Note: the PDK is modified. The flow below ran on IHP SG13G2 with a modified .lib file, in which the cells' delays, pin capacitances and power were randomly rescaled. The results are therefore not those of the original IHP SG13G2. The other PDK files (.lef, .gds, wire RC) are unchanged.

===== config.mk =====
export PLATFORM = ihp-sg13g2
export DESIGN_NAME = alu_vector_sequencer
export DESIGN_NICKNAME = d
export VERILOG_FILES = /design/src/rtl/alu_seq_pkg.sv /design/src/rtl/alu_vec_fifo.sv /design/src/rtl/alu_vector_sequencer.sv
export SDC_FILE = /design/constraint.sdc
export NUM_CORES = 1
export LEC_CHECK = 0
export ABC_AREA = 1
export BUFFER_PORTS_ARGS = -buffer_cell sg13g2_buf_2
export CAP_MARGIN = 20
export CORE_MARGIN = 25
export CORE_UTILIZATION = 60
export CTS_CLUSTER_SIZE = 7
export DETAILED_ROUTE_END_ITERATION = 16
export LIB_FILES = /design/modified/sg13g2_stdcell_typ_1p20V_25C.lib
export PLACE_DENSITY = 0.9
export SETUP_SLACK_MARGIN = 0.02
export SLEW_MARGIN = 15
export SYNTH_ARGS = -nofsm -noshare
export SYNTH_HDL_FRONTEND = slang
export SYNTH_SLANG_ARGS = --single-unit

===== constraint.sdc =====
create_clock -name clk -period 1.6 [get_ports clk]
set_clock_uncertainty 0.2 [all_clocks]
set_input_delay 0.16 -clock clk [delete_from_list [all_inputs] [get_ports clk]]
set_output_delay 0.16 -clock clk [all_outputs]
set_load 0.005 [all_outputs]

===== src/rtl/alu_seq_pkg.sv =====
// Shared types for the ALU vector sequencer.
// Vector bundle, FSM states and ALU function codes.
package alu_seq_pkg;

  localparam int DATA_W = 6;
  localparam int FXN_W  = 3;
  localparam int RES_W  = 6;

  typedef enum logic [1:0] {
    ST_IDLE,
    ST_SETTLE,
    ST_REPORT
  } state_t;

  typedef struct packed {
    logic [DATA_W-1:0] a;
    logic [DATA_W-1:0] b;
    logic [FXN_W-1:0]  fxn;
    logic [RES_W-1:0]  exp;
  } vec_t;

  localparam logic [FXN_W-1:0] FXN_LT = 3'b100;

endpackage


===== src/rtl/alu_vec_fifo.sv =====
// Synchronous vector FIFO, DEPTH entries of vec_t.
// Ports: clk, reset, push/din, pop/dout, full, empty.
module alu_vec_fifo
  import alu_seq_pkg::*;
#(
  parameter int DEPTH = 8
) (
  input  logic clk,
  input  logic reset,
  input  logic push,
  input  vec_t din,
  input  logic pop,
  output vec_t dout,
  output logic full,
  output logic empty
);

  localparam int AW = $clog2(DEPTH);

  // Extra MSB tells full from empty when
  // the index bits are equal.
  logic [AW:0] wr_ptr;
  logic [AW:0] rd_ptr;
  vec_t        mem [DEPTH];

  logic do_push;
  logic do_pop;

  assign full  = (wr_ptr[AW] != rd_ptr[AW]) &&
                 (wr_ptr[AW-1:0] == rd_ptr[AW-1:0]);
  assign empty = (wr_ptr == rd_ptr);

  assign do_push = push && !full;
  assign do_pop  = pop && !empty;

  assign dout = mem[rd_ptr[AW-1:0]];

  always_ff @(posedge clk) begin
    if (do_push) begin
      mem[wr_ptr[AW-1:0]] <= din;
    end
  end

  always_ff @(posedge clk) begin
    if (reset) begin
      wr_ptr <= '0;
      rd_ptr <= '0;
    end else begin
      if (do_push) begin
        wr_ptr <= wr_ptr + (AW+1)'(1);
      end
      if (do_pop) begin
        rd_ptr <= rd_ptr + (AW+1)'(1);
      end
    end
  end

endmodule


===== src/rtl/alu_vector_sequencer.sv =====
// Queues ALU test vectors, drives the ALU, checks results.
// Ports: vec_* loader in, alu_* to ALU, res_* outcome out, counters.
module alu_vector_sequencer
  import alu_seq_pkg::*;
#(
  parameter int DATA_W = alu_seq_pkg::DATA_W,
  parameter int FXN_W  = alu_seq_pkg::FXN_W,
  parameter int RES_W  = alu_seq_pkg::RES_W,
  parameter int DEPTH  = 8,
  parameter int SETTLE = 2,
  parameter int CNT_W  = 8
) (
  input  logic              clk,
  input  logic              reset,
  input  logic              vec_valid,
  output logic              vec_ready,
  input  logic [DATA_W-1:0] vec_a,
  input  logic [DATA_W-1:0] vec_b,
  input  logic [FXN_W-1:0]  vec_fxn,
  input  logic [RES_W-1:0]  vec_exp,
  output logic [DATA_W-1:0] alu_a,
  output logic [DATA_W-1:0] alu_b,
  output logic [FXN_W-1:0]  alu_fxn,
  input  logic [RES_W-1:0]  alu_result,
  output logic              res_valid,
  input  logic              res_ready,
  output logic [RES_W-1:0]  res_got,
  output logic              res_pass,
  output logic [CNT_W-1:0]  res_idx,
  output logic [CNT_W-1:0]  pass_cnt,
  output logic [CNT_W-1:0]  fail_cnt,
  output logic              busy
);

  localparam int SW = (SETTLE > 1) ? $clog2(SETTLE) : 1;

  state_t           state;
  logic [SW-1:0]    settle_cnt;
  logic [RES_W-1:0] exp_q;

  vec_t fifo_din;
  vec_t fifo_dout;
  logic fifo_full;
  logic fifo_empty;
  logic fifo_pop;

  assign fifo_din = {vec_a, vec_b, vec_fxn, vec_exp};
  assign fifo_pop = (state == ST_IDLE) && !fifo_empty;

  assign vec_ready = !fifo_full;
  assign busy      = (state != ST_IDLE) || !fifo_empty;

  alu_vec_fifo #(
    .DEPTH (DEPTH)
  ) u_fifo (
    .clk   (clk),
    .reset (reset),
    .push  (vec_valid),
    .din   (fifo_din),
    .pop   (fifo_pop),
    .dout  (fifo_dout),
    .full  (fifo_full),
    .empty (fifo_empty)
  );

  always_ff @(posedge clk) begin
    if (reset) begin
      state      <= ST_IDLE;
      settle_cnt <= '0;
      exp_q      <= '0;
      alu_a      <= '0;
      alu_b      <= '0;
      alu_fxn    <= '0;
      res_valid  <= 1'b0;
      res_got    <= '0;
      res_pass   <= 1'b0;
      res_idx    <= '0;
      pass_cnt   <= '0;
      fail_cnt   <= '0;
    end else begin
      unique case (state)
        ST_IDLE: begin
          if (!fifo_empty) begin
            alu_a      <= fifo_dout.a;
            alu_b      <= fifo_dout.b;
            alu_fxn    <= fifo_dout.fxn;
            exp_q      <= fifo_dout.exp;
            settle_cnt <= SW'(SETTLE - 1);
            state      <= ST_SETTLE;
          end
        end
        ST_SETTLE: begin
          if (settle_cnt == '0) begin
            res_got   <= alu_result;
            res_valid <= 1'b1;
            state     <= ST_REPORT;
            if (alu_result == exp_q) begin
              res_pass <= 1'b1;
              if (pass_cnt != '1) begin
                pass_cnt <= pass_cnt + CNT_W'(1);
              end
            end else begin
              res_pass <= 1'b0;
              if (fail_cnt != '1) begin
                fail_cnt <= fail_cnt + CNT_W'(1);
              end
            end
          end else begin
            settle_cnt <= settle_cnt - SW'(1);
          end
        end
        ST_REPORT: begin
          if (res_ready) begin
            res_valid <= 1'b0;
            res_idx   <= res_idx + CNT_W'(1);
            state     <= ST_IDLE;
          end
        end
        default: begin
          state <= ST_IDLE;
        end
      endcase
    end
  end

endmodule

===== ihp-sg13g2_excerpts/config.mk =====
# Some lines of ihp-sg13g2/config.mk
# A value set with ?= is a default, which the design's own settings replace.
export DONT_USE_CELLS += \
sg13g2_lgcp_1 \
sg13g2_sighold \
sg13g2_slgcp_1 \
sg13g2_dfrbp_2
export CORE_MARGIN ?= 17.5
export PLACE_DENSITY ?= 0.65
export MIN_ROUTING_LAYER    ?= Metal2
export MAX_ROUTING_LAYER    ?= Metal5

===== ihp-sg13g2_excerpts/tech.lef =====
# Some lines of ihp-sg13g2/lef/sg13g2_tech.lef
LAYER Metal2
  TYPE ROUTING ;
  DIRECTION VERTICAL ;
  PITCH 0.48 ;
  WIDTH 0.20 ;
END Metal2
LAYER Metal3
  TYPE ROUTING ;
  DIRECTION HORIZONTAL ;
  PITCH 0.42 ;
  WIDTH 0.20 ;
END Metal3
LAYER Metal4
  TYPE ROUTING ;
  DIRECTION VERTICAL ;
  PITCH 0.48 ;
  WIDTH 0.20 ;
END Metal4
LAYER Metal5
  TYPE ROUTING ;
  DIRECTION HORIZONTAL ;
  PITCH 0.42 ;
  WIDTH 0.20 ;
END Metal5
# Some lines of ihp-sg13g2/lef/sg13g2_stdcell.lef
SITE CoreSite
  CLASS CORE ;
  SIZE 0.48 BY 3.78 ;
END CoreSite

===== ihp-sg13g2_excerpts/setRC.tcl =====
# Some lines of ihp-sg13g2/setRC.tcl
# Resistance in kohm and capacitance in pF, per um of wire. Final timing uses extracted values instead.
set_layer_rc -layer Metal2 -resistance 2.53519E-03 -capacitance 1.69121E-04
set_layer_rc -layer Metal3 -resistance 1.54329E-03 -capacitance 1.82832E-04
set_layer_rc -layer Metal4 -resistance 6.31424E-04 -capacitance 1.66454E-04
set_layer_rc -layer Metal5 -resistance 6.84051E-04 -capacitance 8.57431E-05
set_wire_rc -signal -resistance 2.07259E-03 -capacitance 1.73072E-04
set_wire_rc -clock -resistance 2.48603E-03 -capacitance 1.44812E-04

===== ihp-sg13g2_excerpts/modified/cells.lib =====
/* modified .lib: these are not the original PDK's values */
/* An excerpt, not the whole library; the values are the modified ones that the flow read. Cells:
   for some kinds of gate, the type with the most total area after synthesis of run 1. Some cells of
   the worst setup path after layout of run 1 are included. Some of that path's arcs have their
   delay table, with only the index points near the path's slews and loads. Of an arc's conditions,
   only those that set its delay on the path are kept. Further tables are examples, with their first
   few index points only. Everything else is left out. */
/* /design/modified/sg13g2_stdcell_typ_1p20V_25C.lib (modified) */
library (sg13g2_stdcell_typ_1p20V_25C) {
  delay_model : table_lookup;
  capacitive_load_unit (1,pf);
  leakage_power_unit : "1pW";
  time_unit : "1ns";
  voltage_unit : "1V";
  nom_voltage : 1.2;
  power_lut_template (POWER_7x7ds1) {
    variable_1 : input_transition_time;
    variable_2 : total_output_net_capacitance;
  }
  lu_table_template (TIMING_DELAY_7x7ds1) {
    variable_1 : input_net_transition;
    variable_2 : total_output_net_capacitance;
  }
  power_lut_template (passive_POWER_7x1ds1) {
    variable_1 : input_transition_time;
  }
  cell (sg13g2_a21oi_1) {
    area : 9.072;
    cell_leakage_power : 91.5816;
    pin (Y) {
      direction : "output";
      function : "!((A1*A2)+B1)";
      max_capacitance : 0.3;
      timing () {
        related_pin : "A1";
        timing_sense : negative_unate;
        timing_type : combinational;
        cell_rise (TIMING_DELAY_7x7ds1) {
          index_1 ("0.0186, 0.0966, 0.174");
          index_2 ("0.001, 0.0234, 0.039");
          values ( \
            "0.0530085, 0.201934, 0.303672", \
            "0.082092, 0.238613, 0.340829", \
            "0.0980124, 0.269451, 0.372968" \
          );
        }
      }
      internal_power () {
        related_pin : "B1";
        rise_power (POWER_7x7ds1) {
          index_1 ("0.0186, 0.0966, 0.174");
          index_2 ("0.001, 0.0234");
          values ( \
            "0.00231502, 0.00277691", \
            "0.00225366, 0.00252001", \
            "0.00241263, 0.00244099" \
          );
        }
      }
    }
    pin (A1) {
      direction : "input";
      capacitance : 0.00241114;
    }
    pin (A2) {
      direction : "input";
      capacitance : 0.00243959;
    }
    pin (B1) {
      direction : "input";
      capacitance : 0.00230263;
    }
  }
  cell (sg13g2_buf_1) {
    area : 7.2576;
    cell_leakage_power : 122.452;
    pin (X) {
      direction : "output";
      function : "A";
      max_capacitance : 0.3;
    }
    pin (A) {
      direction : "input";
      capacitance : 0.00178808;
    }
  }
  cell (sg13g2_buf_8) {
    area : 23.5872;
    pin (X) {
      direction : "output";
      function : "A";
      max_capacitance : 2.4;
      timing () {
        related_pin : "A";
        timing_sense : positive_unate;
        timing_type : combinational;
        cell_fall (TIMING_DELAY_7x7ds1) {
          index_1 ("0.0186, 0.0966, 0.174");
          index_2 ("0.001, 0.1872, 0.312");
          values ( \
            "0.0567367, 0.115726, 0.147872", \
            "0.0901782, 0.150256, 0.182456", \
            "0.112443, 0.174469, 0.206682" \
          );
        }
      }
    }
    pin (A) {
      direction : "input";
      capacitance : 0.00676697;
    }
  }
  cell (sg13g2_dfrbpq_1) {
    area : 48.9888;
    cell_leakage_power : 617.724;
    pin (Q) {
      direction : "output";
      function : "IQ";
      max_capacitance : 0.3;
      timing () {
        related_pin : "CLK";
        timing_sense : non_unate;
        timing_type : rising_edge;
        cell_rise (TIMING_DELAY_7x7ds1) {
          index_1 ("0.0186, 0.0966");
          index_2 ("0.001, 0.0234, 0.039");
          values ( \
            "0.218837, 0.310178, 0.370821", \
            "0.271436, 0.363583, 0.424388" \
          );
        }
      }
    }
    pin (CLK) {
      direction : "input";
      capacitance : 0.00224344;
      internal_power () {
        rise_power (passive_POWER_7x1ds1) {
          index_1 ("0.0186, 0.0966");
          values ( \
            "0.0117096, 0.0113001" \
          );
        }
      }
    }
    pin (D) {
      direction : "input";
      capacitance : 0.00114989;
    }
    pin (RESET_B) {
      direction : "input";
      capacitance : 0.00412019;
    }
    ff (IQ,IQN) {
      clear : "RESET_B'";
      clocked_on : "CLK";
      next_state : "D";
    }
  }
  cell (sg13g2_inv_1) {
    area : 5.4432;
    cell_leakage_power : 57.9629;
    pin (Y) {
      direction : "output";
      function : "!(A)";
      max_capacitance : 0.3;
      timing () {
        related_pin : "A";
        timing_sense : negative_unate;
        timing_type : combinational;
        cell_rise (TIMING_DELAY_7x7ds1) {
          index_1 ("0.0186, 0.0966, 0.174");
          index_2 ("0.001, 0.0234, 0.039");
          values ( \
            "0.0201534, 0.083199, 0.125574", \
            "0.0390367, 0.124831, 0.168895", \
            "0.0484701, 0.157809, 0.207012" \
          );
        }
      }
    }
    pin (A) {
      direction : "input";
      capacitance : 0.00295347;
    }
  }
  cell (sg13g2_nand2_1) {
    area : 7.2576;
    cell_leakage_power : 98.3072;
    pin (Y) {
      direction : "output";
      function : "!(A*B)";
      max_capacitance : 0.3;
    }
    pin (A) {
      direction : "input";
      capacitance : 0.00285707;
    }
    pin (B) {
      direction : "input";
      capacitance : 0.00294834;
    }
  }
  cell (sg13g2_nand2_2) {
    area : 10.8864;
    pin (Y) {
      direction : "output";
      function : "!(A*B)";
      max_capacitance : 0.6;
      timing () {
        related_pin : "A";
        timing_sense : negative_unate;
        timing_type : combinational;
        cell_fall (TIMING_DELAY_7x7ds1) {
          index_1 ("0.0966, 0.174, 0.3294");
          index_2 ("0.001, 0.0468");
          values ( \
            "0.0545039, 0.190271", \
            "0.0677145, 0.230544", \
            "0.0854958, 0.293907" \
          );
        }
      }
    }
    pin (A) {
      direction : "input";
      capacitance : 0.0055357;
    }
    pin (B) {
      direction : "input";
      capacitance : 0.005656;
    }
  }
  cell (sg13g2_nor2_1) {
    area : 7.2576;
    cell_leakage_power : 105.313;
    pin (Y) {
      direction : "output";
      function : "!(A+B)";
      max_capacitance : 0.3;
      internal_power () {
        related_pin : "B";
        rise_power (POWER_7x7ds1) {
          index_1 ("0.0186, 0.0966, 0.174");
          index_2 ("0.001, 0.0234");
          values ( \
            "0.00276967, 0.00328771", \
            "0.00266624, 0.00297364", \
            "0.0028573, 0.00294622" \
          );
        }
      }
    }
    pin (A) {
      direction : "input";
      capacitance : 0.00255417;
    }
    pin (B) {
      direction : "input";
      capacitance : 0.00245201;
    }
  }
  cell (sg13g2_nor3_1) {
    area : 9.072;
    pin (Y) {
      direction : "output";
      function : "!(A+B+C)";
      max_capacitance : 0.3;
      timing () {
        related_pin : "C";
        timing_sense : negative_unate;
        timing_type : combinational;
        cell_rise (TIMING_DELAY_7x7ds1) {
          index_1 ("0.0186, 0.0966, 0.174");
          index_2 ("0.001, 0.0234");
          values ( \
            "0.0483736, 0.225195", \
            "0.0703366, 0.251082", \
            "0.08483, 0.277769" \
          );
        }
      }
    }
    pin (A) {
      direction : "input";
      capacitance : 0.00252922;
    }
    pin (B) {
      direction : "input";
      capacitance : 0.0025387;
    }
    pin (C) {
      direction : "input";
      capacitance : 0.00243496;
    }
  }
  cell (sg13g2_o21ai_1) {
    area : 9.072;
    cell_leakage_power : 91.1808;
    pin (Y) {
      direction : "output";
      function : "!((A1+A2)*B1)";
      max_capacitance : 0.3;
      timing () {
        related_pin : "A1";
        timing_sense : negative_unate;
        timing_type : combinational;
        cell_rise (TIMING_DELAY_7x7ds1) {
          index_1 ("0.0186, 0.0966");
          index_2 ("0.001, 0.0234");
          values ( \
            "0.0942465, 0.315314", \
            "0.134441, 0.361005" \
          );
        }
      }
    }
    pin (A1) {
      direction : "input";
      capacitance : 0.00273096;
    }
    pin (A2) {
      direction : "input";
      capacitance : 0.00270589;
    }
    pin (B1) {
      direction : "input";
      capacitance : 0.0025998;
    }
  }
  cell (sg13g2_tiehi) {
    area : 7.2576;
    cell_leakage_power : 47.6142;
    pin (L_HI) {
      direction : "output";
      function : "1";
    }
  }
  cell (sg13g2_xnor2_1) {
    area : 14.5152;
    cell_leakage_power : 253.197;
    pin (Y) {
      direction : "output";
      function : "!(A^B)";
      max_capacitance : 0.3;
    }
    pin (A) {
      direction : "input";
      capacitance : 0.00528448;
    }
    pin (B) {
      direction : "input";
      capacitance : 0.00478301;
    }
  }
  cell (sg13g2_xor2_1) {
    area : 14.5152;
    pin (X) {
      direction : "output";
      function : "(A^B)";
      max_capacitance : 0.3;
      timing () {
        related_pin : "B";
        timing_sense : positive_unate;
        timing_type : combinational;
        when : "!A";
        cell_rise (TIMING_DELAY_7x7ds1) {
          index_1 ("0.0186, 0.0966, 0.174");
          index_2 ("0.001, 0.0234");
          values ( \
            "0.0741102, 0.201314", \
            "0.105114, 0.234468", \
            "0.126193, 0.255622" \
          );
        }
      }
    }
    pin (A) {
      direction : "input";
      capacitance : 0.00540055;
    }
    pin (B) {
      direction : "input";
      capacitance : 0.00482747;
    }
  }
}

(results with the modified .lib)
* After elaboration in Yosys (flattened, before gate mapping)
Memory sizes are Yosys's and may differ from the RTL's. A register that Yosys moved wholly into a read port is not among the register bits.
Cells that the tools add are included.
** Operators by class
- $add $sub $neg :: 6
- Reductions and logical operators :: 19
- Equality and inequality tests :: 11
- Bitwise logic cells :: 3
- Mux-type cells :: 13
** Operators with widths (number)
- $add A8 B1 Y8 const B :: 3
- $ne A8 B8 Y1 const B :: 2
- $add A4 B1 Y4 const B :: 2
- $reduce_and A2 Y1 :: 4
- $reduce_and A4 Y1 :: 2
- $mux W1 :: 7
- $eq A6 B6 Y1 :: 1
- $mux W2 :: 3
- $ne A2 B2 Y1 const B :: 3
- $pmux W2 S3 :: 1
- $reduce_and A3 Y1 :: 2
- $reduce_bool A2 Y1 :: 3
- $eq A4 B4 Y1 :: 1
- $logic_and A1 B1 Y1 :: 4
- $pmux W1 S2 :: 2
- $eq A3 B3 Y1 :: 1
- $not A1 Y1 :: 3
- $eq A2 B1 Y1 const B :: 1
- $eq A2 B2 Y1 const B :: 1
- $logic_not A1 Y1 :: 2
- $logic_not A2 Y1 :: 1
- $logic_or A1 B1 Y1 :: 1
- $ne A1 B1 Y1 :: 1
- $sub A1 B1 Y1 const B :: 1
** Word-level totals
- Bits in writable memories :: 168
- Memories kept :: 1
- Word-level logic and storage cells :: 63
- Flip-flop bits (word level) :: 43
- Bits of input ports :: 31
** Memory list
- u_fifo.mem :: depth 8, width 21, read ports 1, clocked after Yosys merged registers in 1, write ports 1, RTL line alu_vec_fifo.sv:24 : vec_t mem [DEPTH];

* Logic depth before layout (Yosys ltp)
Gate-level depths: netlist of run 1.
- Depth in word-level cells :: 6
- Mapped depth :: 14
- Gate-level depth less buffers :: 12

* By module
From an unflattened synthesis of run 1, not the netlist that was laid out.
** Second synthesis, totals
- Cells, all modules :: 1446
- Area total of the unflattened synthesis :: 22513.1 um^2
** By module, submodules not included
- alu_vec_fifo :: instances 1, seq. area each 8769.0 um^2, cells each 1111, area each 17414.6 um^2
- alu_vector_sequencer :: instances 1, seq. area each 2743.4 um^2, cells each 335, area each 5098.5 um^2

* Worst setup path before layout of run 1
No wires, ideal clock.
- Path kind :: register to register
- From :: reg u_fifo.rd_ptr[2]
- To :: mem u_fifo.mem[1][18] in the netlist's numbering
- Slack :: 298 ps
- Cell stages (with the launch flop) :: 12
- Buffers on the path :: 2
- Arrival time :: 939 ps
- Cell sequence :: dfrbpq_1 buf_8 xor2_1 nor3_2 nor2_2 inv_4 nor2_2 inv_2 nor2_2 buf_8 nor2_2 nor2_2
** Between the ends
- Word-level cells in the longest chain between the ends :: 6
** RTL lines
- start, declared :: RTL line alu_vec_fifo.sv:23 : logic [AW:0] rd_ptr;
- start signal, assigned :: RTL line alu_vec_fifo.sv:53 : rd_ptr <= rd_ptr + (AW+1)'(1);
- $eq A3 B3 Y1 :: RTL line alu_vec_fifo.sv:30 : (wr_ptr[AW-1:0] == rd_ptr[AW-1:0]);
- $logic_and A1 B1 Y1 :: RTL line alu_vec_fifo.sv:29 : assign full = (wr_ptr[AW] != rd_ptr[AW]) &&
- $logic_not A1 Y1 :: RTL line alu_vec_fifo.sv:33 : assign do_push = push && !full;
- $logic_and A1 B1 Y1 :: RTL line alu_vec_fifo.sv:33
- $mux W1 :: RTL line alu_vec_fifo.sv:39 : if (do_push) begin
- $mux W1 (not written as such) :: RTL line alu_vec_fifo.sv:40 : mem[wr_ptr[AW-1:0]] <= din;
- end, declared :: RTL line alu_vec_fifo.sv:24
No other way between the ends.

* Worst setup path in the final report of run 1
- From :: reg u_fifo.rd_ptr[2]
- To :: mem u_fifo.mem[2][4] in the netlist's numbering
The elaborated chain is that of the path after synthesis.

* Cells and area after synthesis of run 1, for the excerpt's cell types
** Instances and area
- dfrbpq_1 :: number 232, total area 11365.4 um^2
- nor2_1 :: number 454, total area 3295.0 um^2
- nor3_1 :: number 164, total area 1487.8 um^2
- a21oi_1 :: number 69, total area 626.0 um^2
- inv_1 :: number 96, total area 522.5 um^2
- buf_1 :: number 47, total area 341.1 um^2
- buf_8 :: number 11, total area 259.5 um^2
- nand2_1 :: number 34, total area 246.8 um^2
- xnor2_1 :: number 13, total area 188.7 um^2
- xor2_1 :: number 9, total area 130.6 um^2
- o21ai_1 :: number 14, total area 127.0 um^2
- nand2_2 :: number 8, total area 87.1 um^2
- tiehi :: number 1, total area 7.3 um^2
- other types (14) :: number 307, total area 3231.2 um^2
- total :: number 1459, total area 21915.9 um^2

* Cell delays on the worst setup path of the routed design of run 1
With extracted wires. A load is pins plus wire; the timer also models wire resistance, so a delay can differ from the table's value at that load.
** Launch
- Path kind :: register to register
- Clock arrival at the launching flip-flop :: 0.2441 ns
** Arc by arc
- dfrbpq_1 :: arc CLK to Q, transitions rise to rise, wire delay to the input 0.0000 ns, input transition 0.0203 ns, load capacitance 0.0103 pF, arc delay 0.2577 ns
- xor2_1 :: arc B to X, transitions rise to rise, wire delay to the input 0.0002 ns, input transition 0.0715 ns, load capacitance 0.0128 pF, arc delay 0.1630 ns
- nor3_2 :: arc A to Y, transitions rise to fall, wire delay to the input 0.0001 ns, input transition 0.1294 ns, load capacitance 0.0134 pF, arc delay 0.0754 ns
- nor3_2 :: arc B to Y, transitions fall to rise, wire delay to the input 0.0001 ns, input transition 0.0485 ns, load capacitance 0.0228 pF, arc delay 0.1517 ns
- nand2_2 :: arc A to Y, transitions rise to fall, wire delay to the input 0.0005 ns, input transition 0.1523 ns, load capacitance 0.0163 pF, arc delay 0.1158 ns
- buf_8 :: arc A to X, transitions fall to fall, wire delay to the input 0.0003 ns, input transition 0.0884 ns, load capacitance 0.0559 pF, arc delay 0.1037 ns
- buf_2 :: arc A to X, transitions fall to fall, wire delay to the input 0.0013 ns, input transition 0.0335 ns, load capacitance 0.0293 pF, arc delay 0.0952 ns
- buf_1 :: arc A to X, transitions fall to fall, wire delay to the input 0.0006 ns, input transition 0.0512 ns, load capacitance 0.0170 pF, arc delay 0.0955 ns
- nor3_1 :: arc C to Y, transitions fall to rise, wire delay to the input 0.0002 ns, input transition 0.0551 ns, load capacitance 0.0085 pF, arc delay 0.1187 ns
- nor2_1 :: arc A to Y, transitions rise to fall, wire delay to the input 0.0001 ns, input transition 0.1258 ns, load capacitance 0.0015 pF, arc delay 0.0518 ns
** End of the path
- Arrival time :: 1.4759 ns
- Required time :: 1.4798 ns
- Slack :: 0.0039 ns

(results with the modified .lib)
==> results.ini, run 1 <==
[run_status]
status = completed

[sta]
rsz0062_at_grt = true
min_period_ns = 1.60
post-route-period-util_pct = 99.8
finalSetupViolations = 0
drv_slew = 0
max_slew_margin_pct = 90.8
tightest_slew_ns = 0.230
final_hold_viol_count = 0
max_clock_freq_mhz = 627
drv_fanout = 0

[setup_path]
crit_path_cell_trace = xor2_1, nor3_2, nor3_2, nand2_2, buf_8, buf_2, buf_1, nor3_1, nor2_1
crit_top_cell = nor3_2
worst_path_max_delay_cell = dfrbpq_1
r2r-start = u_fifo.rd_ptr[2]
cp.arrival_ns = 1.48
worst-setup-path-type = reg2reg
endpoint_kind = register
cp-start-kind = register
crit_path_start = u_fifo.rd_ptr[2]
path_max_fanout = 7
max_stage_delay_ns = 0.26
worstPathRequired_ns = 1.48

[route]
avgRoutedWirePerCell_um = 25.8
num_vias = 11100
drc_errors = 0
drtPass1Iterations = 5
dr.first_iter.drc_count = 804
via_per_inst = 5.76
routed_wl_mm = 49.5
ant_nets = 0

[die]
dieArea_mm2 = 0.0581
pin_count = 80
start_util_pct = 60.9
dieHeight_um = 241
nWellTaps = 0
die-width_um = 241
core-area_mm2 = 0.0360
std_cell_rows = 50

[synthesis]
synth_cell_types = 27
ys_warn_count = 1
yosysSeqAreaShare_pct = 51.9
ys_seq_elements = 232
syn_inst = 1459
synthesis.area_mm2 = 0.0219
syn_area_per_cell_um2 = 15.0
postSynth.topFlopCell = dfrbpq_1

[clocking]
tritoncts = built
cts.sinks = 232
clkLatencyLatePin_ns = 0.25
cts-buffers-inserted = 43
root_buffer = buf_8
clkTransAtPathRegs_ns = 0.02
cts_buffer_depth = 3
cts_max_level = 3

[global_route]
grt_pass1_wl_mm = 73.1
antenna_found_initial = 0
grt_max_degree = 9
metal2_usage_pct = 27.1
metal4_usage_pct = 0.321
busiest_layer = Metal2
grt.total_usage_pct = 10.7
use_metal3_pct = 16.5
grt-ovfl-total = 0
grt_pass1_vias = 10700

[final_layout]
layoutNonFillerInstCount = 1920
fill_cells = 1388
antennaDiodeCount = 0
drive_above_1_share_pct = 20.1
post-route-util_pct = 76.0
final_area_mm2 = 0.0274
area_growth_pct = 24.8
fin_nets = 1945

[pwr]
internal_power_mw = 16.0
p_comb_share_pct = 19.8
vdd_drop_max_uv = 17600
total_power_mw = 20.3
p_switching_mw = 4.26
sequentialPowerShare_pct = 50.8
power.leakage_nw = 756
switching_share_pct = 21.0
p_per_area_mw_per_mm2 = 742
pwr-share-clk_pct = 29.4

[placement]
dp_cells = 1810
place_area_mm2 = 0.0243
portBuffers = 79
hpwl_mm = 33.7
place_congestion = 0.548

[job]
maxCapViolCount = 0

[worst_hold_path]
min-delay-start = vec_valid
hold_path_class = in2reg

placed cells by master (no fill, tap or decap), drive strengths merged:
cell and instances:
nor2 589, buf 307, tiehi 232, dfrbpq 232
nor3 170, inv 107, nor2b 79, a21oi 69
nand2 42, dlygate4sd3 29, o21ai 14, xnor2 13
nor4 10, xor2 9, nand3 9, a22oi 6
nand3b 1, nand4 1, nand2b 1
registers in the layout, indices dropped and copies added (netlist names):
register       flops
u_fifo.rd_ptr      4
res_got            6
alu_b              6
u_fifo.mem       168
settle_cnt         1
exp_q              6
fail_cnt           8
state              2
pass_cnt           8
res_pass           1
res_valid          1
alu_fxn            3
u_fifo.wr_ptr      4
res_idx            8
alu_a              6
power groups by stage:
stage,combinational [mW],clock [mW],sequential [mW]
4_1_cts,3.76,5.94,10.3
2_1_floorplan,2.58,0,10.2
5_1_grt,4.45,6.18,10.4
3_5_place_dp,3.61,0,10.3
6_report,4.02,5.96,10.3
3_3_place_gp,3.48,0,10.3
worst max-delay path: cells and delay by family (launching register included):
kind | cells | cell delay (ns)
xor gates and xnor gates | 1 | 0.16
buffers and inverters | 3 | 0.30
DFF | 1 | 0.26
and+or+nand+nor | 5 | 0.52
Yosys cell counts (8+ instances only):
cell type / n / area share, %
nor2_1: 454 / 15
nor2b_1: 77 / 3.2
buf_2: 27 / 1.1
nand3_1: 9 / 0.37
xor2_1: 9 / 0.60
nand2_2: 8 / 0.40
nor2_2: 135 / 6.7
nor3_1: 164 / 6.8
dfrbpq_1: 232 / 52
nand2_1: 34 / 1.1
inv_1: 96 / 2.4
buf_1: 47 / 1.6
buf_8: 11 / 1.2
a21oi_1: 69 / 2.9
buf_4: 22 / 1.5
xnor2_1: 13 / 0.86
o21ai_1: 14 / 0.58
nor4_1: 10 / 0.50
area by class of cell:
type                            instances  area [um2]  area share (%)
Clock buffer                           50        2040            7.44
Sequential cell                       232       11400            41.6
Inverter                              106         619            2.26
Tie cell                              232        1680            6.16
Clock inverter                          1        10.9          0.0398
Multi-Input combinational cell       1013        8850            32.3
Timing Repair Buffer                  286        2790            10.2
logic make-up after synthesis:
| logic type | count (synthesis) | share of synthesized area [%] |
|---|---|---|
| flops | 232 | 51.9 |
| simple gates | 902 | 34.8 |
| xor+xnor | 22 | 1.46 |
| compound gates | 89 | 3.73 |
| other cells | 1 | 0.0331 |
| buf+inv | 213 | 8.10 |
final timing paths:
kind | to | slack, ns | cells past startpoint
worst max-delay path | u_fifo.mem[2][4] | 0.004 | 9
worst min-delay path | u_fifo.wr_ptr[0] | 0.02 | 5
worst max register to register | u_fifo.mem[2][4] | 0.004 | 9
worst min register to register | u_fifo.mem[7][11] | 0.17 | 2
layer usage:
| metal | vias to the layer above | wire [um] |
|---|---|---|
| Metal5 | - | 66 |
| Metal4 | 8 | 3630 |
| Metal3 | 548 | 20900 |
| Metal1 | 5418 | - |
| Metal2 | 5086 | 25000 |
per-stage QoR:
step                TNS, ns  setup WS, ns  hold WS, ns
global route          -1.69       -0.0749       0.0360
CTS                       0        0.0362       0.0158
detailed placement   -0.166       -0.0263        0.154
floorplan                 0         0.298       0.0762
global placement    -0.0214       -0.0214        0.146
finish                    0       0.00393       0.0250
timing repair:
action                                  in CTS  in global routing
endpoints found under the setup margin      79                158
hold endpoints to repair                   167                  0
hold buffers                                29                  0
gates resized for setup                     11                 79
pin swaps                                    2                 11
setup buffers                                6                 28
Note: power is estimated with default switching activity, not from simulation.
==> run 2, diff against run 1 <==
--- a/config.mk
+++ b/config.mk
@@ -9,13 +9,15 @@
 export BUFFER_PORTS_ARGS = -buffer_cell sg13g2_buf_2
 export CAP_MARGIN = 20
 export CORE_MARGIN = 25
-export CORE_UTILIZATION = 60
+export CORE_UTILIZATION = 61
+export CTS_CLUSTER_DIAMETER = 120
 export CTS_CLUSTER_SIZE = 7
 export DETAILED_ROUTE_END_ITERATION = 16
 export LIB_FILES = /design/modified/sg13g2_stdcell_typ_1p20V_25C.lib
-export PLACE_DENSITY = 0.9
+export PLACE_DENSITY = 0.91
 export SETUP_SLACK_MARGIN = 0.02
 export SLEW_MARGIN = 15
 export SYNTH_ARGS = -nofsm -noshare
 export SYNTH_HDL_FRONTEND = slang
+export SYNTH_HIERARCHICAL = 1
 export SYNTH_SLANG_ARGS = --single-unit
(results with the modified .lib)
==> results.ini, run 2 <==
[clocking]
cts_buffer_depth = 3
cts-buffers-inserted = 43
tritoncts = built
cts.sinks = 235
clkLatencyLatePin_ns = 0.25
clkTransAtPathRegs_ns = 0.02
cts_max_level = 3
root_buffer = buf_8

[placement]
portBuffers = 79
place_area_mm2 = 0.0249
hpwl_mm = 33.5
dp_cells = 1829
pre_cts_slack_ns = -0.0899
place_congestion = 0.546

[die]
nWellTaps = 0
die-width_um = 242
core-area_mm2 = 0.0362
pin_count = 80
dieArea_mm2 = 0.0586
std_cell_rows = 50
dieHeight_um = 242
start_util_pct = 62.2

[synthesis]
synth_area_leaders = dfrbpq_1, nor2_1, nor3_1
yosysMostFrequentCell = nor2_1
syn_inst = 1446
synthTopCellsByCount = nor2_1, dfrbpq_1, nor3_1
ys_seq_elements = 235
yosys.area.top_type = dfrbpq_1
synth_cell_types = 27
synth_top_area_share_pct = 51.1
postSynth.topFlopCell = dfrbpq_1
yosysSeqAreaShare_pct = 51.1
syn_area_per_cell_um2 = 15.6
synthesis.area_mm2 = 0.0225
ys_warn_count = 4

[route]
avgRoutedWirePerCell_um = 30.5
drc_errors = 0
num_vias = 12300
via_per_inst = 6.33
drtPass1Iterations = 5
dr.first_iter.drc_count = 1234
ant_nets = 0
routed_wl_mm = 59.0

[final_layout]
largest_reg_flops = 168
layout_common_cells = nor2_1, tiehi, dfrbpq_1
final_common_cell = nor2_1
fin_nets = 1963
area_growth_pct = 24.8
drive_above_1_share_pct = 25.0
final_area_mm2 = 0.0281
antennaDiodeCount = 0
fill_cells = 1255
post-route-util_pct = 77.6
layoutNonFillerInstCount = 1937

[setup_path]
cp_top_family = simple AND/OR/NAND/NOR gates
path_buf_inv = 6
worst_path_max_delay_cell = dfrbpq_2
max_stage_delay_ns = 0.32
reg2regPathDepth = 14
worstPathRequired_ns = 1.43
crit_path_cell_trace = inv_8, nor2_2, nor2_2, nand2_2, buf_2, nor3_2, buf_1, nor2_1, inv_1, nor2_2, buf_8, buf_8, nor2_1, nor3_1
endpoint_kind = register
cp.depth = 14
crit_top_cell = nor2_2
cp-start-kind = register
cp.arrival_ns = 1.55
worst-setup-path-type = reg2reg
path_max_fanout = 7

[pwr]
total_power_mw = 21.4
p_per_area_mw_per_mm2 = 763
power.leakage_nw = 752
vdd_drop_max_uv = 10300

[sta]
finalSetupViolations = 139
final_hold_viol_count = 0
fin_hold_ws_ns = 0.0389
rsz0062_at_grt = true
min_period_ns = 1.72
fin_ws_ns = -0.122
post-route-period-util_pct = 108
drv_fanout = 0
max_slew_margin_pct = 91.0
max_clock_freq_mhz = 581
tightest_slew_ns = 0.227
tns_ns = -5.24
drv_slew = 0

[run_status]
failed_checks = negative setup slack
status = finished with violations

[global_route]
busiest_layer = Metal2
antenna_found_initial = 0
metal2_usage_pct = 30.1
metal4_usage_pct = 1.33
use_metal3_pct = 15.8
grt-ovfl-total = 0
grt_max_degree = 9
grt_pass1_wl_mm = 78.5
grt_pass1_vias = 11100
grt.total_usage_pct = 11.4

[worst_hold_path]
hold_path_class = in2reg
hold_depth = 3

[job]
maxCapViolCount = 0

-- run 2: changes by cell type after synthesis, moves of 7 or more --
cell / before / now
nor2b_2: 2 / 82
a21oi_1: 69 / 118
nor2_2: 135 / 86
nor2b_1: 77 / 38
buf_8: 11 / 33
buf_2: 27 / 6
buf_4: 22 / 2
nor3_1: 164 / 150
inv_1: 96 / 88
nor2_1: 454 / 446
nor4_1: 10 / 3
o21ai_1: 14 / 21
-- run 2: logic make-up after synthesis --
kind of cell	count (synthesis)	synth area share, %
other	2	0.0645
AND/OR/NAND/NOR	872	34.1
buffers and inverters	176	7.70
XOR/XNOR	21	1.35
AO/OA/AOI/OAI	140	5.67
flip-flops	235	51.1
-- run 2: layer usage --
metal   routed length [um]  part of all wire (%)
Metal5                  89                  0.15
Metal3               22100                    37
Metal2               28500                    48
Metal4                8310                    14
-- run 2: worst paths after layout --
kind / to / from / slack [ns]
worst max-delay path: alu_b[0] / u_fifo/wr_ptr[1] / -0.12
worst min-delay path: u_fifo/mem[6][5] / vec_exp[5] / 0.04
worst max register to register: alu_b[0] / u_fifo/wr_ptr[1] / -0.12
worst min register to register: u_fifo/mem[4][17] / u_fifo/mem[4][17] / 0.17
-- run 2: worst min-delay path: stages --
cell	delay, ns
buf_2	0.05
inv_1	0.12
a21oi_1	0.10
-- run 2: final cells by class --
class / count / area (um2) / share of cell area (%)
inverter: 93 / 539 / 1.92
timing repair buffer: 291 / 2730 / 9.70
sequential: 235 / 11500 / 41.0
tie: 235 / 1710 / 6.07
multi-input combinational: 1033 / 9550 / 34.0
clock buffer: 50 / 2050 / 7.30
-- run 2: power breakdown --
part | internal (mW) | switching [mW]
Combinational | 2.02 | 2.35
Clock | 4.36 | 1.72
Sequential | 10.4 | 0.608
-- run 2: repair_timing --
action / 4_1_cts / 5_1_grt
gates resized for setup: 15 / 131
pin swaps: 9 / 29
hold buffers: 8 / 0
setup endpoints to repair: 111 / 158
hold endpoints to repair: 13 / 0
setup buffers: 17 / 33
==> run 3, diff against run 2 <==
--- a/config.mk
+++ b/config.mk
@@ -9,12 +9,13 @@
 export BUFFER_PORTS_ARGS = -buffer_cell sg13g2_buf_2
 export CAP_MARGIN = 20
 export CORE_MARGIN = 25
-export CORE_UTILIZATION = 61
+export CORE_UTILIZATION = 55
 export CTS_CLUSTER_DIAMETER = 120
 export CTS_CLUSTER_SIZE = 7
 export DETAILED_ROUTE_END_ITERATION = 16
 export LIB_FILES = /design/modified/sg13g2_stdcell_typ_1p20V_25C.lib
-export PLACE_DENSITY = 0.91
+export PLACE_DENSITY = 0.87
+export RECOVER_POWER = 50
 export SETUP_SLACK_MARGIN = 0.02
 export SLEW_MARGIN = 15
 export SYNTH_ARGS = -nofsm -noshare
==> constraint.sdc (replaced) <==
create_clock -name clk -period 1.4 [get_ports clk]
set_clock_uncertainty 0.2 [all_clocks]
set_input_delay 0.14 -clock clk [delete_from_list [all_inputs] [get_ports clk]]
set_output_delay 0.14 -clock clk [all_outputs]
set_load 0.005 [all_outputs]
(results with the modified .lib)
==> results.ini, run 3 (synthesis gave the netlist of run 2 again) <==
[setup_path]
crit_path_cell_trace = xnor2_1, nand2_2, buf_1, nor3_2, buf_1, nor2_2, inv_2, nor2_2, buf_2, inv_4, buf_8, nor2_2, nor3_2
cp.arrival_ns = 1.66
path_max_fanout = 5
reg2regPathDepth = 13
worst-setup-path-type = reg2reg
max_stage_delay_ns = 0.30
r2r-start = u_fifo/wr_ptr[0]
reg2reg_slack_ns = -0.43
crit_top_cell = nor2_2
r2r_end = exp_q[2]
endpoint_kind = register
worst_path_max_delay_cell = dfrbpq_1
cp-start-kind = register
worstPathRequired_ns = 1.23

[route]
drtPass1Iterations = 5
routed_wl_mm = 90.7
num_vias = 15100
ant_nets = 0
dr.first_iter.drc_count = 2366
drc_errors = 0
via_per_inst = 7.32
avgRoutedWirePerCell_um = 43.9

[die]
std_cell_rows = 53
die-width_um = 252
pin_count = 80
dieHeight_um = 252
start_util_pct = 55.7
core-area_mm2 = 0.0404
nWellTaps = 0
dieArea_mm2 = 0.0637

[global_route]
grt_pass1_vias = 13000
grt.total_usage_pct = 14.1
grt_pass1_wl_mm = 104
grt-ovfl-total = 0
antenna_found_initial = 0
grt_max_degree = 9

[clocking]
cts_buffer_depth = 3
tritoncts = built
cts.sinks = 235
cts-buffers-inserted = 43
cts_max_level = 3
root_buffer = buf_8
clkTransAtPathRegs_ns = 0.02
clkLatencyLatePin_ns = 0.27

[sta]
final_hold_viol_count = 0
finalSetupViolations = 226
rsz0062_at_grt = true
tightest_slew_ns = 0.293
max_slew_margin_pct = 88.3
drv_fanout = 0
max_clock_freq_mhz = 546
post-route-period-util_pct = 131
drv_slew = 0
min_period_ns = 1.83
fin_ws_ns = -0.430

[final_layout]
final_area_mm2 = 0.0331
largest_reg_flops = 168
post-route-util_pct = 81.9
area_growth_pct = 47.0
final_common_cell = nor2_2
antennaDiodeCount = 0
drive_above_1_share_pct = 42.9
layout_common_cells = nor2_2, tiehi, nor2_1
fin_nets = 2091

[job]
maxCapViolCount = 0

[pwr]
vdd_drop_max_uv = 17300
p_switching_mw = 7.31
switching_share_pct = 26.4
p_per_area_mw_per_mm2 = 837
sequentialPowerShare_pct = 46.4
internal_power_mw = 20.4
p_comb_share_pct = 27.3
power.leakage_nw = 890
total_power_mw = 27.7
pwr-share-clk_pct = 26.3

[placement]
portBuffers = 79
place_area_mm2 = 0.0255
pre_cts_slack_ns = -0.223
hpwl_mm = 34.9
place_congestion = 0.533

[worst_hold_path]
hold_depth = 3
hold_end = u_fifo/mem[5][18]
min-delay-start = vec_a[3]
hold_path_class = in2reg

[run_status]
failed_checks = negative setup slack
status = finished with violations

[run 3: timing repair]
item | 4_1_cts | 5_1_grt
pin swaps | 45 | 83
endpoints found under the hold margin | 27 | 1
setup buffers | 55 | 66
endpoints found under the setup margin | 206 | 226
hold buffers | 10 | 1
resized for setup | 426 | 275
cloned | 0 | 0
[run 3: worst max-delay path by stage]
stage,from,to,cells after the start
final,u_fifo/wr_ptr[0],exp_q[2],13
after global routing,u_fifo/wr_ptr[0],u_fifo/mem[1][11],9
after CTS,u_fifo/wr_ptr[1],busy,10
after detailed placement,u_fifo/wr_ptr[1],u_fifo/mem[1][19],11
after global placement,u_fifo/wr_ptr[1],register,15
after floorplan,u_fifo/wr_ptr[0],alu_a[2],11
[run 3: critical path: cells and delay by family, from the launching register on]
family        cells  cell delay, ns
xor+xnor          1            0.15
simple gates      6            0.49
buf+inv           6            0.45
flops             1            0.30
[run 3: routing by layer]
| layer | vias up | track usage [%] | wire length, um |
|---|---|---|---|
| Metal1 | 5786 | - | - |
| Metal2 | 7131 | 37.2 | 37600 |
| Metal3 | 2124 | 17.6 | 31500 |
| Metal4 | 84 | 4.27 | 21200 |
| Metal5 | - | 0 | 476 |
[run 3: layout make-up]
type	count	area, um2
flip-flops and latches	235	11500
repair buffers	419	6350
fillers	1065	7300
multi-input cells	1033	10900
inverters	93	562
clock buffers	50	2050
tie cells	235	1710
[run 3: stage by stage]
step           setup TNS (ns)  std cells  hold WS (ns)
6_report               -59.32       2065        0.0296
4_1_cts                -19.14       2005       0.00351
5_1_grt                -66.99       2065        0.0135
3_3_place_gp            -7.59       1892         0.130
3_5_place_dp           -21.25       1892         0.132
2_1_floorplan               0       1679        0.0605
[run 3: power groups by stage]
| stage | Combinational, mW | Clock, mW | Sequential, mW |
|---|---|---|---|
| 4_1_cts | 5.38 | 6.85 | 12.5 |
| 3_3_place_gp | 3.98 | 0 | 12.4 |
| 3_5_place_dp | 4.18 | 0 | 12.5 |
| 6_report | 7.55 | 7.28 | 12.9 |
| 2_1_floorplan | 2.87 | 0 | 12.3 |
| 5_1_grt | 7.76 | 7.40 | 12.9 |
